[src/rtl/ram_streamer_if.sv]
// ram_streamer_if: bundles the write-data stream, the read-data stream and
// the single-port RAM bus used by ram_streamer.
//   s_data/s_valid/s_ready   write stream into the streamer
//   m_data/m_valid/m_ready   read stream out of the streamer
//   ram_load/ram_address/ram_in/ram_out   registered single-port RAM bus
// master = the streamer side, slave = the environment (source, sink, RAM).
interface ram_streamer_if #(
  parameter int ADDR_W = 15,
  parameter int DATA_W = 16
);
  logic [DATA_W-1:0] s_data;
  logic              s_valid;
  logic              s_ready;
  logic [DATA_W-1:0] m_data;
  logic              m_valid;
  logic              m_ready;
  logic              ram_load;
  logic [ADDR_W-1:0] ram_address;
  logic [DATA_W-1:0] ram_in;
  logic [DATA_W-1:0] ram_out;

  modport master (
    input  s_data, s_valid, m_ready, ram_out,
    output s_ready, m_data, m_valid, ram_load, ram_address, ram_in
  );

  modport slave (
    output s_data, s_valid, m_ready, ram_out,
    input  s_ready, m_data, m_valid, ram_load, ram_address, ram_in
  );
endinterface

[src/rtl/ram_streamer.sv]
// ram_streamer: moves a block of words between a valid/ready stream and a
// registered single-port RAM.
//   clock, reset     single clock, synchronous active-high reset
//   start/mode       command strobe (IDLE only); mode 0 = stream -> RAM,
//                    mode 1 = RAM -> stream
//   base/len         first word address and word count (0..32768)
//   busy/done        busy outside IDLE; done pulses for one cycle at the end
//   bus              streams and RAM bus (ram_streamer_if.master)
// Writes run at one word per cycle. Reads take three cycles per word:
// present the address, capture the registered RAM output, then hold it on
// the output stream until accepted.
module ram_streamer #(
  parameter int ADDR_W = 15,
  parameter int DATA_W = 16
) (
  input  logic              clock,
  input  logic              reset,
  input  logic              start,
  input  logic              mode,
  input  logic [ADDR_W-1:0] base,
  input  logic [15:0]       len,
  output logic              busy,
  output logic              done,
  ram_streamer_if.master    bus
);

  localparam logic [2:0] S_IDLE    = 3'd0;
  localparam logic [2:0] S_WR      = 3'd1;
  localparam logic [2:0] S_RD_ADDR = 3'd2;
  localparam logic [2:0] S_RD_CAP  = 3'd3;
  localparam logic [2:0] S_RD_OUT  = 3'd4;
  localparam logic [2:0] S_DONE    = 3'd5;

  logic [2:0]        state_q,  state_d;
  logic [ADDR_W-1:0] addr_q,   addr_d;
  logic [15:0]       cnt_q,    cnt_d;
  logic [DATA_W-1:0] m_data_q, m_data_d;

  always_comb begin
    // NOTE: every variable gets a default before the case so that no path
    // leaves it unassigned; otherwise synthesis infers a latch.
    state_d  = state_q;
    addr_d   = addr_q;
    cnt_d    = cnt_q;
    m_data_d = m_data_q;

    case (state_q)
      S_IDLE: begin
        if (start) begin
          addr_d = base;
          cnt_d  = len;
          if (len == 16'd0)   state_d = S_DONE;
          else if (mode)      state_d = S_RD_ADDR;
          else                state_d = S_WR;
        end
      end

      S_WR: begin
        // s_ready is constantly high here, so s_valid alone is the handshake.
        if (bus.s_valid) begin
          addr_d = addr_q + ADDR_W'(1);
          cnt_d  = cnt_q - 16'd1;
          if (cnt_q == 16'd1) state_d = S_DONE;
        end
      end

      S_RD_ADDR: state_d = S_RD_CAP;

      S_RD_CAP: begin
        // The RAM registered the address during RD_ADDR; its output is
        // valid now and is held locally so m_data stays stable under stall.
        m_data_d = bus.ram_out;
        state_d  = S_RD_OUT;
      end

      S_RD_OUT: begin
        if (bus.m_ready) begin
          addr_d  = addr_q + ADDR_W'(1);
          cnt_d   = cnt_q - 16'd1;
          state_d = (cnt_q == 16'd1) ? S_DONE : S_RD_ADDR;
        end
      end

      S_DONE:  state_d = S_IDLE;

      default: state_d = S_IDLE;
    endcase
  end

  always_ff @(posedge clock) begin
    // NOTE: sequential state uses non-blocking assignments so every flop
    // samples its next value from the same pre-edge snapshot.
    if (reset) begin
      state_q  <= S_IDLE;
      addr_q   <= '0;
      cnt_q    <= '0;
      m_data_q <= '0;
    end else begin
      state_q  <= state_d;
      addr_q   <= addr_d;
      cnt_q    <= cnt_d;
      m_data_q <= m_data_d;
    end
  end

  assign busy            = (state_q != S_IDLE);
  assign done            = (state_q == S_DONE);
  assign bus.s_ready     = (state_q == S_WR);
  assign bus.ram_load    = (state_q == S_WR) && bus.s_valid;
  assign bus.ram_in      = bus.s_data;
  assign bus.ram_address = addr_q;
  assign bus.m_valid     = (state_q == S_RD_OUT);
  assign bus.m_data      = m_data_q;

endmodule

[src/flat_wrapper.sv]
// flat-port wrapper written by rule: the top's interface ports become plain ports
module ram_streamer_flat 
#(
  parameter int ADDR_W = 15,
  parameter int DATA_W = 16
)
  (clock, reset, start, mode, base, len, busy, done, bus_s_data, bus_s_valid, bus_m_ready, bus_ram_out, bus_s_ready, bus_m_data, bus_m_valid, bus_ram_load, bus_ram_address, bus_ram_in);
  ram_streamer_if #(.ADDR_W(ADDR_W), .DATA_W(DATA_W)) bus_i ();
  input  logic clock;
  input  logic reset;
  input  logic start;
  input  logic mode;
  input  logic [ADDR_W-1:0] base;
  input  logic [15:0] len;
  output logic busy;
  output logic done;
  input wire logic [$bits(bus_i.s_data)-1:0] bus_s_data;
  input wire logic [$bits(bus_i.s_valid)-1:0] bus_s_valid;
  input wire logic [$bits(bus_i.m_ready)-1:0] bus_m_ready;
  input wire logic [$bits(bus_i.ram_out)-1:0] bus_ram_out;
  output wire logic [$bits(bus_i.s_ready)-1:0] bus_s_ready;
  output wire logic [$bits(bus_i.m_data)-1:0] bus_m_data;
  output wire logic [$bits(bus_i.m_valid)-1:0] bus_m_valid;
  output wire logic [$bits(bus_i.ram_load)-1:0] bus_ram_load;
  output wire logic [$bits(bus_i.ram_address)-1:0] bus_ram_address;
  output wire logic [$bits(bus_i.ram_in)-1:0] bus_ram_in;
  assign bus_i.s_data = bus_s_data;
  assign bus_i.s_valid = bus_s_valid;
  assign bus_i.m_ready = bus_m_ready;
  assign bus_i.ram_out = bus_ram_out;
  assign bus_s_ready = bus_i.s_ready;
  assign bus_m_data = bus_i.m_data;
  assign bus_m_valid = bus_i.m_valid;
  assign bus_ram_load = bus_i.ram_load;
  assign bus_ram_address = bus_i.ram_address;
  assign bus_ram_in = bus_i.ram_in;
  ram_streamer #(.ADDR_W(ADDR_W), .DATA_W(DATA_W)) u_core (.clock(clock), .reset(reset), .start(start), .mode(mode), .base(base), .len(len), .busy(busy), .done(done), .bus(bus_i));
endmodule
[config.mk]
export PLATFORM = asap7
export DESIGN_NAME = ram_streamer_flat
export DESIGN_NICKNAME = d
export VERILOG_FILES = /design/src/rtl/ram_streamer_if.sv /design/src/rtl/ram_streamer.sv /design/src/flat_wrapper.sv
export SDC_FILE = /design/constraint.sdc
export NUM_CORES = 1
export LEC_CHECK = 0
export BUFFER_PORTS_ARGS = -buffer_cell BUFx4_ASAP7_75t_R
export CELL_PAD_IN_SITES_DETAIL_PLACEMENT = 1
export CELL_PAD_IN_SITES_GLOBAL_PLACEMENT = 2
export CORE_MARGIN = 0.5
export CORE_UTILIZATION = 32
export CORNER = WC
export CTS_CLUSTER_SIZE = 16
export DETAILED_ROUTE_END_ITERATION = 8
export PLACE_DENSITY_LB_ADDON = 0.1
export SYNTH_ARGS = -nofsm -noshare
export SYNTH_HDL_FRONTEND = slang
export SYNTH_SLANG_ARGS = --single-unit
export TNS_END_PERCENT = 5
[constraint.sdc]
# times in ps, capacitances in fF
create_clock -name clock -period 470 [get_ports clock]
set_input_delay 47 -clock clock [delete_from_list [all_inputs] [get_ports clock]]
set_output_delay 47 -clock clock [all_outputs]
set_load 1 [all_outputs]
[asap7_excerpts/config.mk]
# Some lines of asap7/config.mk
# A value set with ?= is a default, which the design's own settings replace.
export DONT_USE_CELLS          = *x1p*_ASAP7* *xp*_ASAP7*
export DONT_USE_CELLS          += SDF* ICG*
export MIN_ROUTING_LAYER       ?= M2
export MIN_CLK_ROUTING_LAYER   ?= M4
export MAX_ROUTING_LAYER       ?= M7
[asap7_excerpts/tech.lef]
# Some lines of asap7/lef/asap7_tech_1x_201209.lef
LAYER M2
  TYPE ROUTING ;
  DIRECTION HORIZONTAL ;
  WIDTH 0.018 ;
  PITCH 0.045 0.036 ;
END M2
LAYER M3
  TYPE ROUTING ;
  DIRECTION VERTICAL ;
  PITCH 0.036 ;
  WIDTH 0.018 ;
END M3
LAYER M4
  TYPE ROUTING ;
  DIRECTION HORIZONTAL ;
  PITCH 0.048 ;
  WIDTH 0.024 ;
END M4
LAYER M5
  TYPE ROUTING ;
  DIRECTION VERTICAL ;
  PITCH 0.048 ;
  WIDTH 0.024 ;
END M5
LAYER M6
  TYPE ROUTING ;
  DIRECTION HORIZONTAL ;
  PITCH 0.064 ;
  WIDTH 0.032 ;
END M6
LAYER M7
  TYPE ROUTING ;
  DIRECTION VERTICAL ;
  PITCH 0.064 ;
  WIDTH 0.032 ;
  TYPE ROUTING ;
  DIRECTION VERTICAL ;
END M7
# Some lines of asap7/lef/asap7sc7p5t_28_R_1x_220121a.lef
SITE asap7sc7p5t
  CLASS CORE ;
  SIZE 0.054 BY 0.270 ;
END asap7sc7p5t
[asap7_excerpts/setRC.tcl]
# Some lines of asap7/setRC.tcl
# kohm/um and fF/um, for estimates until the routed wires are extracted.
set_layer_rc -layer M2 -resistance 4.62311E-02 -capacitance 1.84542E-01
set_layer_rc -layer M3 -resistance 3.63251E-02 -capacitance 1.53955E-01
set_layer_rc -layer M4 -resistance 2.03083E-02 -capacitance 1.89434E-01
set_layer_rc -layer M5 -resistance 1.93005E-02 -capacitance 1.71593E-01
set_layer_rc -layer M6 -resistance 1.18619E-02 -capacitance 1.76146E-01
set_layer_rc -layer M7 -resistance 1.25311E-02 -capacitance 1.47030E-01
set_wire_rc -signal -resistance 3.23151E-02 -capacitance 1.73323E-01
set_wire_rc -clock -resistance 5.13971E-02 -capacitance 1.44549E-01
[asap7_excerpts/cells.lib]
/* An excerpt, not the whole library; the values are those that the flow read. It holds, for a
   selection of cell families, the type with the most total area after synthesis (run 1). Some cells
   of the worst setup path after synthesis (run 1) are included. Some of that path's arcs have their
   delay table, in full. Of an arc's conditions, only those that set its delay on the path are kept.
   The other tables are samples, cut to their first index points. Units and nominal conditions, the
   same in each file, are given once. Other cells, attributes and tables are omitted. */
/* asap7/lib/NLDM/asap7sc7p5t_AO_RVT_SS_nldm_211120.lib.gz */
library (asap7sc7p5t_AO_RVT_SS_nldm_211120) {
  delay_model : table_lookup;
  capacitive_load_unit (1,ff);
  leakage_power_unit : "1pW";
  time_unit : "1ps";
  voltage_unit : "1V";
  nom_temperature : 100;
  nom_voltage : 0.63;
  operating_conditions (PVT_0P63V_100C) {
    process : 1;
    temperature : 100;
    voltage : 0.63;
  }
  lu_table_template (delay_template_7x7_x1) {
    variable_1 : input_net_transition;
    variable_2 : total_output_net_capacitance;
  }
  cell (AO32x1_ASAP7_75t_R) {
    area : 0.11664;
    pin (Y) {
      direction : output;
      function : "(A1 * A2 * A3) + (B1 * B2)";
      max_capacitance : 46.08;
      timing () {
        related_pin : "A3";
        timing_sense : positive_unate;
        timing_type : combinational;
        when : "(A1 * A2 * B1 * !B2)";
        cell_fall (delay_template_7x7_x1) {
          index_1 ("5, 10, 20, 40, 80, 160, 320");
          index_2 ("0.72, 1.44, 2.88, 5.76, 11.52, 23.04, 46.08");
          values ( \
            "44.4939, 49.8004, 58.4965, 73.722, 102.257, 158.285, 269.835", \
            "45.9461, 51.251, 59.9809, 75.2034, 103.741, 159.765, 271.318", \
            "48.4796, 53.771, 62.5539, 77.7741, 106.299, 162.331, 273.888", \
            "53.504, 58.8017, 67.57, 82.8114, 111.348, 167.387, 278.94", \
            "62.8079, 68.22, 76.9669, 92.2749, 120.799, 176.807, 288.352", \
            "76.1935, 81.9208, 91.1528, 106.802, 135.668, 191.775, 303.288", \
            "96.0535, 102.379, 112.27, 128.566, 157.689, 214.072, 325.856" \
          );
        }
      }
    }
    pin (A1) {
      direction : input;
      capacitance : 0.466978;
    }
    pin (A2) {
      direction : input;
      capacitance : 0.382854;
    }
    pin (A3) {
      direction : input;
      capacitance : 0.431154;
    }
    pin (B1) {
      direction : input;
      capacitance : 0.415392;
    }
    pin (B2) {
      direction : input;
      capacitance : 0.373094;
    }
  }
  cell (AOI221x1_ASAP7_75t_R) {
    area : 0.20412;
    leakage_power () {
      value : 1776.63;
    }
    pin (Y) {
      direction : output;
      function : "(!A1 * !B1 * !C) + (!A1 * !B2 * !C) + (!A2 * !B1 * !C) + (!A2 * !B2 * !C)";
      max_capacitance : 46.08;
    }
    pin (A1) {
      direction : input;
      capacitance : 0.820883;
    }
    pin (A2) {
      direction : input;
      capacitance : 0.775728;
    }
    pin (B1) {
      direction : input;
      capacitance : 0.822134;
    }
    pin (B2) {
      direction : input;
      capacitance : 0.782233;
    }
    pin (C) {
      direction : input;
      capacitance : 0.816621;
    }
  }
}
/* asap7/lib/NLDM/asap7sc7p5t_INVBUF_RVT_SS_nldm_220122.lib.gz */
library (asap7sc7p5t_INVBUF_RVT_SS_nldm_211120) {
  power_lut_template (power_template_7x7_x1) {
    variable_1 : input_transition_time;
    variable_2 : total_output_net_capacitance;
  }
  cell (BUFx2_ASAP7_75t_R) {
    area : 0.0729;
    leakage_power () {
      value : 1885.9;
    }
    pin (Y) {
      direction : output;
      function : "A";
      max_capacitance : 92.16;
      internal_power () {
        related_pin : "A";
        rise_power (power_template_7x7_x1) {
          index_1 ("5, 10");
          index_2 ("1.44, 2.88");
          values ( \
            "0.136934, 0.143171", \
            "0.135041, 0.141069" \
          );
        }
      }
    }
    pin (A) {
      direction : input;
      capacitance : 0.5065;
    }
  }
  cell (INVx1_ASAP7_75t_R) {
    area : 0.04374;
    leakage_power () {
      value : 707.158;
    }
    pin (Y) {
      direction : output;
      function : "!A";
      max_capacitance : 46.08;
    }
    pin (A) {
      direction : input;
      capacitance : 0.578766;
    }
  }
}
/* asap7/lib/NLDM/asap7sc7p5t_OA_RVT_SS_nldm_211120.lib.gz */
library (asap7sc7p5t_OA_RVT_SS_nldm_211120) {
  lu_table_template (delay_template_7x7_x1) {
    variable_1 : input_net_transition;
    variable_2 : total_output_net_capacitance;
  }
  cell (OA211x2_ASAP7_75t_R) {
    area : 0.11664;
    leakage_power () {
      value : 2244.72;
    }
    pin (Y) {
      direction : output;
      function : "(A1 * B * C) + (A2 * B * C)";
      max_capacitance : 92.16;
    }
    pin (A1) {
      direction : input;
      capacitance : 0.452518;
    }
    pin (A2) {
      direction : input;
      capacitance : 0.481403;
    }
    pin (B) {
      direction : input;
      capacitance : 0.364942;
    }
    pin (C) {
      direction : input;
      capacitance : 0.375156;
    }
  }
  cell (OA21x2_ASAP7_75t_R) {
    area : 0.10206;
    pin (Y) {
      direction : output;
      function : "(A1 * B) + (A2 * B)";
      max_capacitance : 92.16;
      timing () {
        related_pin : "A2";
        timing_sense : positive_unate;
        timing_type : combinational;
        cell_fall (delay_template_7x7_x1) {
          index_1 ("5, 10, 20, 40, 80, 160, 320");
          index_2 ("1.44, 2.88, 5.76, 11.52, 23.04, 46.08, 92.16");
          values ( \
            "36.3542, 41.6425, 50.3107, 65.4492, 93.8916, 149.887, 261.491", \
            "37.5115, 42.8057, 51.4947, 66.6282, 95.089, 151.069, 262.691", \
            "40.2472, 45.5464, 54.2292, 69.3836, 97.8438, 153.856, 265.462", \
            "46.4492, 51.7218, 60.1648, 75.3019, 103.77, 159.76, 271.35", \
            "56.8295, 62.3002, 71.2346, 86.4536, 114.849, 170.728, 282.341", \
            "70.5312, 76.339, 85.5369, 101.148, 129.934, 185.633, 297.183", \
            "88.6394, 95.0506, 104.884, 120.912, 149.792, 206.081, 318.103" \
          );
        }
      }
    }
    pin (A1) {
      direction : input;
      capacitance : 0.513005;
    }
    pin (A2) {
      direction : input;
      capacitance : 0.542924;
    }
    pin (B) {
      direction : input;
      capacitance : 0.531608;
    }
  }
}
/* asap7/lib/NLDM/asap7sc7p5t_SEQ_RVT_SS_nldm_220123.lib */
library (asap7sc7p5t_SEQ_RVT_SS_nldm_220123) {
  power_lut_template (passive_power_template_7x1) {
    variable_1 : input_transition_time;
  }
  cell (DFFHQNx1_ASAP7_75t_R) {
    area : 0.2916;
    leakage_power () {
      value : 3148.24;
    }
    pin (QN) {
      direction : output;
      function : "IQN";
      max_capacitance : 46.08;
    }
    pin (CLK) {
      direction : input;
      capacitance : 0.446638;
      internal_power () {
        when : "(!D * !QN)";
        fall_power (passive_power_template_7x1) {
          index_1 ("5, 10, 20");
          values ( \
            "0.451302, 0.449199, 0.445102" \
          );
        }
      }
    }
    pin (D) {
      direction : input;
      capacitance : 0.524726;
    }
    ff (IQN,IQNN) {
      clocked_on : "CLK";
      next_state : "!D";
    }
  }
}
/* asap7/lib/NLDM/asap7sc7p5t_SIMPLE_RVT_SS_nldm_211120.lib.gz */
library (asap7sc7p5t_SIMPLE_RVT_SS_nldm_211120) {
  lu_table_template (delay_template_7x7_x1) {
    variable_1 : input_net_transition;
    variable_2 : total_output_net_capacitance;
  }
  cell (OR3x1_ASAP7_75t_R) {
    area : 0.08748;
    pin (Y) {
      direction : output;
      function : "(A) + (B) + (C)";
      max_capacitance : 46.08;
      timing () {
        related_pin : "C";
        timing_sense : positive_unate;
        timing_type : combinational;
        cell_fall (delay_template_7x7_x1) {
          index_1 ("5, 10, 20, 40, 80, 160, 320");
          index_2 ("0.72, 1.44, 2.88, 5.76, 11.52, 23.04, 46.08");
          values ( \
            "43.1336, 48.6578, 57.6897, 73.1781, 101.795, 157.706, 269.092", \
            "44.2832, 49.8127, 58.8612, 74.3498, 102.966, 158.86, 270.26", \
            "46.2898, 51.8108, 60.8392, 76.32, 104.954, 160.882, 272.265", \
            "49.9615, 55.4759, 64.4735, 79.9924, 108.598, 164.506, 275.89", \
            "55.8616, 61.5917, 70.8082, 86.4769, 115.17, 171.063, 282.463", \
            "63.9555, 70.0792, 79.7669, 95.8531, 124.937, 181.136, 292.48", \
            "75.9836, 82.5547, 92.858, 109.67, 139.301, 195.703, 307.468" \
          );
        }
      }
    }
    pin (A) {
      direction : input;
      capacitance : 0.549179;
    }
    pin (B) {
      direction : input;
      capacitance : 0.510903;
    }
    pin (C) {
      direction : input;
      capacitance : 0.511424;
    }
  }
}
# The excerpt's cells in the synthesized netlist (run 1)

Instances and area:

| cell type                     | count | area of all instances (sq um) |
|---|---|---|
| DFFHQNx1                      | 50    | 14.580 |
| BUFx2                         | 69    | 5.030 |
| OA211x2                       | 24    | 2.799 |
| INVx1                         | 61    | 2.668 |
| AOI221x1                      | 11    | 2.245 |
| OR3x1                         | 23    | 2.012 |
| OA21x2                        | 13    | 1.327 |
| AO32x1                        | 8     | 0.933 |
| types not in the excerpt (25) | 177   | 19.100 |
| all cells                     | 436   | 50.695 |

# Slew, load and delay along the worst setup path after synthesis (run 1)

Ideal clock, no wire load.

Path type: flip-flop to flip-flop
Launch clock arrival: 0.0 ps

Arc by arc:

| cell type | arc       | edge in and out | input slew (ps) | fanout | output load (fF) | arc delay (ps) | arrival at the output (ps) |
|---|---|---|---|---|---|---|---|
| DFFHQNx1  | CLK -> QN | rise -> fall    | 0.0             | 5      | 3.10             | 90.0           | 90.0 |
| OR4x1     | A -> Y    | fall -> fall    | 57.0            | 7      | 3.84             | 83.6           | 173.5 |
| OR5x1     | C -> Y    | fall -> fall    | 53.6            | 4      | 2.76             | 93.1           | 266.6 |
| OA21x2    | A2 -> Y   | fall -> fall    | 48.0            | 1      | 0.51             | 45.1           | 311.7 |
| OR3x1     | C -> Y    | fall -> fall    | 13.9            | 2      | 1.20             | 48.8           | 360.5 |
| AO32x1    | A3 -> Y   | fall -> fall    | 24.6            | 1      | 0.59             | 48.7           | 409.1 |
| BUFx3     | A -> Y    | fall -> fall    | 17.4            | 1      | 0.52             | 27.0           | 436.1 |

Data arrival time: 436.1 ps
Required time: 461.8 ps
Slack: 25.6 ps

==> results.toml, run 1 <==
[status]
run_status = "finished clean"

[clock_tree]
cts_buffers = 5
clock_path_buffers = 2
cts-resized-gates = 0
h-tree-depth = 2
cts_tree = "built"
clk_pin_slew_ps = 44
worstSkewPairLatency_ps = 87
clock-root-buffer = "BUFx4"
numClockSinks = 50

[logic_synthesis]
ys_ff_latch = 50
synthTopCellsByArea = "DFFHQNx1, BUFx2, OA211x2, INVx1, AOI221x1"
synth_top_area_frac = 0.288
syn-num-nets = 505
syn_area_um2 = 50.7
seq_area_frac_synth = 0.288
synth_cell_types = 33
synthFlopType = "DFFHQNx1"
syn_inst = 436
postSynthAreaPerCell_um2 = 0.116
synthArstFlopShare = 0
synth_warnings = 1
synth_top_cell_by_area = "DFFHQNx1"
synthTopCellsByCount = "BUFx2, INVx1, DFFHQNx1"
yosys.cell_count.top_type = "BUFx2"

[sta]
fin_ws_ps = 22.3
fin_crit_ps = 448
skew_ps = 5.45
worstMarginPinSlew_ps = 139
setup-tns-final_ps = 0
grt_setup_unrepaired = "false"
hold_viol = 0
worst_hold_slack_ps = 7.83
slew_headroom = 0.566
period_share = 0.953
slew_viol_final = 0
setup_violations = 0
timing.fmax_mhz = 2230

[job]
drv_cap = 0

[placement]
place_congestion = 0.543
hpwl_um = 936
io_buffers = 88
place_ws_ps = 33.0

[die]
rows = 46
io_pins = 121
die_area_um2 = 185
die_y_um = 13.6
initial_core_util = 0.326
die_width_um = 13.6
core-area_um2 = 156

[grt]
grt_pass1_wl_um = 2030
grt_overflow_total = 0
grt_use_total = 0.0879
grt_pass1_vias = 3996
grt_start_max_net_pins = 33

[critical_path]
critPathMostFrequentCell = "AND2x2"
timing.rr.start = "u_core.state_q[0]"
required_ps = 536
max_stage_delay_ps = 98
arrival_ps = 514
critical_path_class = "reg -> reg"
cp-start-kind = "register"
crit_slowest_cell = "DFFHQNx1"
end_kind = "register"
crit_chain = "BUFx6f > AND2x2 > AO21x1 > AO22x2 > AND2x2 > AO33x2"
crit_start = "u_core.state_q[0]"
cp_max_fo = 12

[power_and_ir_drop]
power.density_nw_per_um2 = 12200
p_leak_nw = 783
finalPower_w = 0.000737
peakVddDrop_mv = 2.07

[layout]
register_area_um2 = 14.6
num_antenna_cells = 0
multiInputGateArea_um2 = 27.9
syn2layout_area_growth_pct = 19.5
utilization = 0.389
drive_gt1_frac = 0.404
nets = 558
fillers = 981

[route]
m2Wirelength_um = 556
ant_nets = 0
num_vias = 4134
vias_per_cell = 7.10
drt_iter0_drc = 73
wl_per_cell_um = 2.21
wl_m3_um = 599
wirelength_um = 1290
m4_length_um = 89
route.detailed.drc = 0
dr.pass1.iters = 3

[worst_hold_path]
hold_class = "in -> reg"
hp-start = "reset"
==> critical path: cells and delay by family, from the launching register on <==
| kind | cells | cell delay (ps) |
|---|---|---|
| buffers and inverters | 1 | 36 |
| AO/OA/AOI/OAI | 3 | 169 |
| flip-flops | 1 | 98 |
| AND/OR/NAND/NOR | 2 | 121 |
==> sequential cells by signal, indices dropped and copies added (netlist names) <==
signal	cells
u_core.bus.m_data	16
u_core.cnt_q	16
u_core.bus.ram_address	15
u_core.state_q	3
==> report_power, final <==
group	total [W]	switching (W)	internal, W
Sequential	0.000192	0.0000313	0.000161
Clock	0.0000680	0.0000338	0.0000341
Combinational	0.000477	0.000240	0.000236
==> per-stage QoR <==
stage | cells | cell area [µm²]
final | 582 | 60.6
after global placement | 572 | 59.3
after CTS | 580 | 60.4
after detailed placement | 572 | 59.3
after floorplan | 436 | 50.7
after global routing | 582 | 60.6
==> what timing repair did <==
action / 4_1_cts / 5_1_grt
setup buffers: 0 / 1
endpoints found under the setup margin: 0 / 1
hold buffers: 0 / 1
endpoints found under the hold margin: 0 / 1
==> kinds of logic after synthesis <==
logic type,after synthesis,share of synthesized area
buf+inv,135,0.162
flops,50,0.288
xor+xnor,1,0.00316
simple gates,128,0.235
compound gates,122,0.313
==> layout make-up <==
cell class,instances,area share
multi-input combinational,251,0.461
sequential,50,0.241
timing repair buffer,120,0.192
inverter,61,0.0443
clock buffer,7,0.0168
clock inverter,1,0.00120
tap,92,0.0443
==> cell usage in the layout (no fill, tap or decap), types with 5 or more instances in the layout <==
master	instances
BUFx4	93
INVx1	60
DFFHQNx1	49
BUFx2	25
AO21x1	24
OA211x2	24
OR3x1	23
AND3x1	22
NAND2x1	21
AOI21x1	16
AND4x1	14
AND2x2	13
OA21x2	13
OR4x1	11
AOI221x1	11
NOR2x1	10
AO32x1	8
OA31x2	5
AND5x1	5
OR2x2	5
AO31x2	5
==> path summary, 6_finish.rpt <==
kind | endpoint | slack, ps | cells past startpoint
worst max-delay path | u_core.cnt_q[14] | 22 | 6
worst min-delay path | u_core.cnt_q[2] | 8 | 2
worst max register to register | u_core.cnt_q[14] | 22 | 6
worst min register to register | u_core.bus.ram_address[9] | 93 | 1
==> metal layers <==
layer,global-route usage,part of all wire,vias to the layer above
M2,0.208,0.43,2245
M5,0.0216,0.030,0
M7,0,0,-
M1,-,-,1606
M3,0.173,0.47,203
M6,0,0,0
M4,0.0240,0.069,80
Note: power is estimated with default switching activity, not from simulation.
==> inputs of run 2 (changes only) <==
--- a/config.mk
+++ b/config.mk
@@ -13,6 +13,7 @@
 export CORNER = WC
 export CTS_CLUSTER_SIZE = 16
 export DETAILED_ROUTE_END_ITERATION = 8
+export HOLD_SLACK_MARGIN = 12.0
 export PLACE_DENSITY_LB_ADDON = 0.1
 export SYNTH_ARGS = -nofsm -noshare
 export SYNTH_HDL_FRONTEND = slang
==> run 2 against run 1 <==
Compared with the run above:
- worst hold slack better by 15 ps
- clock power hardly changed
- critical path depth unchanged
- largest cell class unchanged
==> results.toml, run 2 (synthesized netlist as in run 1, its figures left out) <==
[sta]
worst_hold_slack_ps = 23.3
fin_ws_ps = 22.4
grt_setup_unrepaired = "false"
period_share = 0.952
timing.fmax_mhz = 2230
setup_violations = 0
fin_crit_ps = 448
slew_viol_final = 0
hold_viol = 0
worstMarginPinSlew_ps = 138
setup-tns-final_ps = 0
skew_ps = 5.35
slew_headroom = 0.567

[grt]
grt_pass1_wl_um = 2030
grt_overflow_total = 0
grt_pass1_vias = 4022
grt_start_max_net_pins = 33
grt_use_total = 0.0881

[power_and_ir_drop]
power.density_nw_per_um2 = 11900
peakVddDrop_mv = 2.07
p_leak_nw = 799

[clock_tree]
numClockSinks = 50
cts_buffers = 5
cts_tree = "built"
clock-root-buffer = "BUFx4"
clk_pin_slew_ps = 44
worstSkewPairLatency_ps = 87
clock_path_buffers = 2
cts-resized-gates = 0
h-tree-depth = 2

[die]
core-area_um2 = 156
die_area_um2 = 185
die_y_um = 13.6
rows = 46
initial_core_util = 0.326
io_pins = 121
die_width_um = 13.6

[critical_path]
cp-start-kind = "register"
arrival_ps = 514
r2r_end = "u_core.cnt_q[14]"
end_kind = "register"
cp_max_fo = 12
r2r_slack_ps = 22
timing.rr.start = "u_core.state_q[0]"
required_ps = 536
worst_r2r_path_depth = 6
critical_path_class = "reg -> reg"

[job]
drv_cap = 0

[layout]
nets = 575
layout_commonest_cell = "BUFx4"
fin_area_um2 = 61.8
syn2layout_area_growth_pct = 21.9
mostFrequentLayoutCells = "BUFx4, INVx1, DFFHQNx1, BUFx2"
drive_gt1_frac = 0.424
num_antenna_cells = 0
fillers = 995

[route]
ant_nets = 0
m4_length_um = 87
m2Wirelength_um = 556
dr.pass1.iters = 3
drt_iter0_drc = 85
route.detailed.drc = 0
wl_per_cell_um = 2.16
wl_m3_um = 610
vias_per_cell = 7.00
wirelength_um = 1300
top_layer = "M5"
num_vias = 4194

[placement]
place_ws_ps = 33.0
io_buffers = 88
place_congestion = 0.543
hpwl_um = 936
dpl_cell_area_um2 = 59.3

[worst_hold_path]
hold_class = "in -> reg"
hp-start = "len[2]"
hold_depth = 4
holdPathEnd = "u_core.cnt_q[2]"

[status]
run_status = "finished clean"
## run 2: worst max path at each step
stage / startpoint / endpoint / slack [ps] / depth (start not counted)
3_5_place_dp: u_core.bus.ram_address[1] / u_core.bus.ram_address[12] / 33 / 5
4_1_cts: u_core.state_q[0] / bus_ram_load / 5 / 5
6_report: u_core.state_q[0] / u_core.cnt_q[14] / 22 / 6
3_3_place_gp: u_core.bus.ram_address[1] / u_core.bus.ram_address[12] / 39 / 5
5_1_grt: u_core.state_q[0] / u_core.cnt_q[14] / 8 / 6
2_1_floorplan: u_core.bus.ram_address[0] / u_core.bus.ram_address[12] / 26 / 6
## run 2: what timing repair did
| item | CTS | global route |
|---|---|---|
| endpoints found under the setup margin | 0 | 1 |
| hold buffers | 6 | 12 |
| setup buffers | 0 | 1 |
| hold endpoints to repair | 10 | 12 |
## run 2: layout make-up
type / count / area, µm² / area share
multi-input cells: 251 / 27.9 / 0.452
flip-flops and latches: 50 / 14.6 / 0.236
repair buffers: 137 / 12.8 / 0.208
inverters: 61 / 2.68 / 0.0434
well taps: 92 / 2.68 / 0.0434
clock buffers: 7 / 1.02 / 0.0165
clock inverters: 1 / 0.0729 / 0.00118
## run 2: per-stage QoR
stage          cells  power (W)   util
2_1_floorplan    436   0.000579      -
3_3_place_gp     572   0.000670  0.381
3_5_place_dp     572   0.000671  0.381
4_1_cts          586   0.000739  0.391
5_1_grt          599   0.000772  0.397
6_report         599   0.000739  0.397
## run 2: power breakdown
part           internal [W]  leakage (nW)  switching (W)
clock             0.0000341          20.2      0.0000338
combinational      0.000237           645       0.000241
sequential         0.000161           134      0.0000313
total              0.000432           799       0.000306
## run 2: worst max-delay path, cell delays in order, from the launching register on
cell      delay [ps]
DFFHQNx1          98
BUFx6f            36
AND2x2            32
AO21x1            37
AO22x2            71
AND2x2            89
AO33x2            61
## run 2: per-layer routing
layer	track usage	vias up
M7	0	-
M6	0	0
M5	0.0216	0
M4	0.0236	80
M3	0.173	208
M2	0.209	2266
M1	-	1640
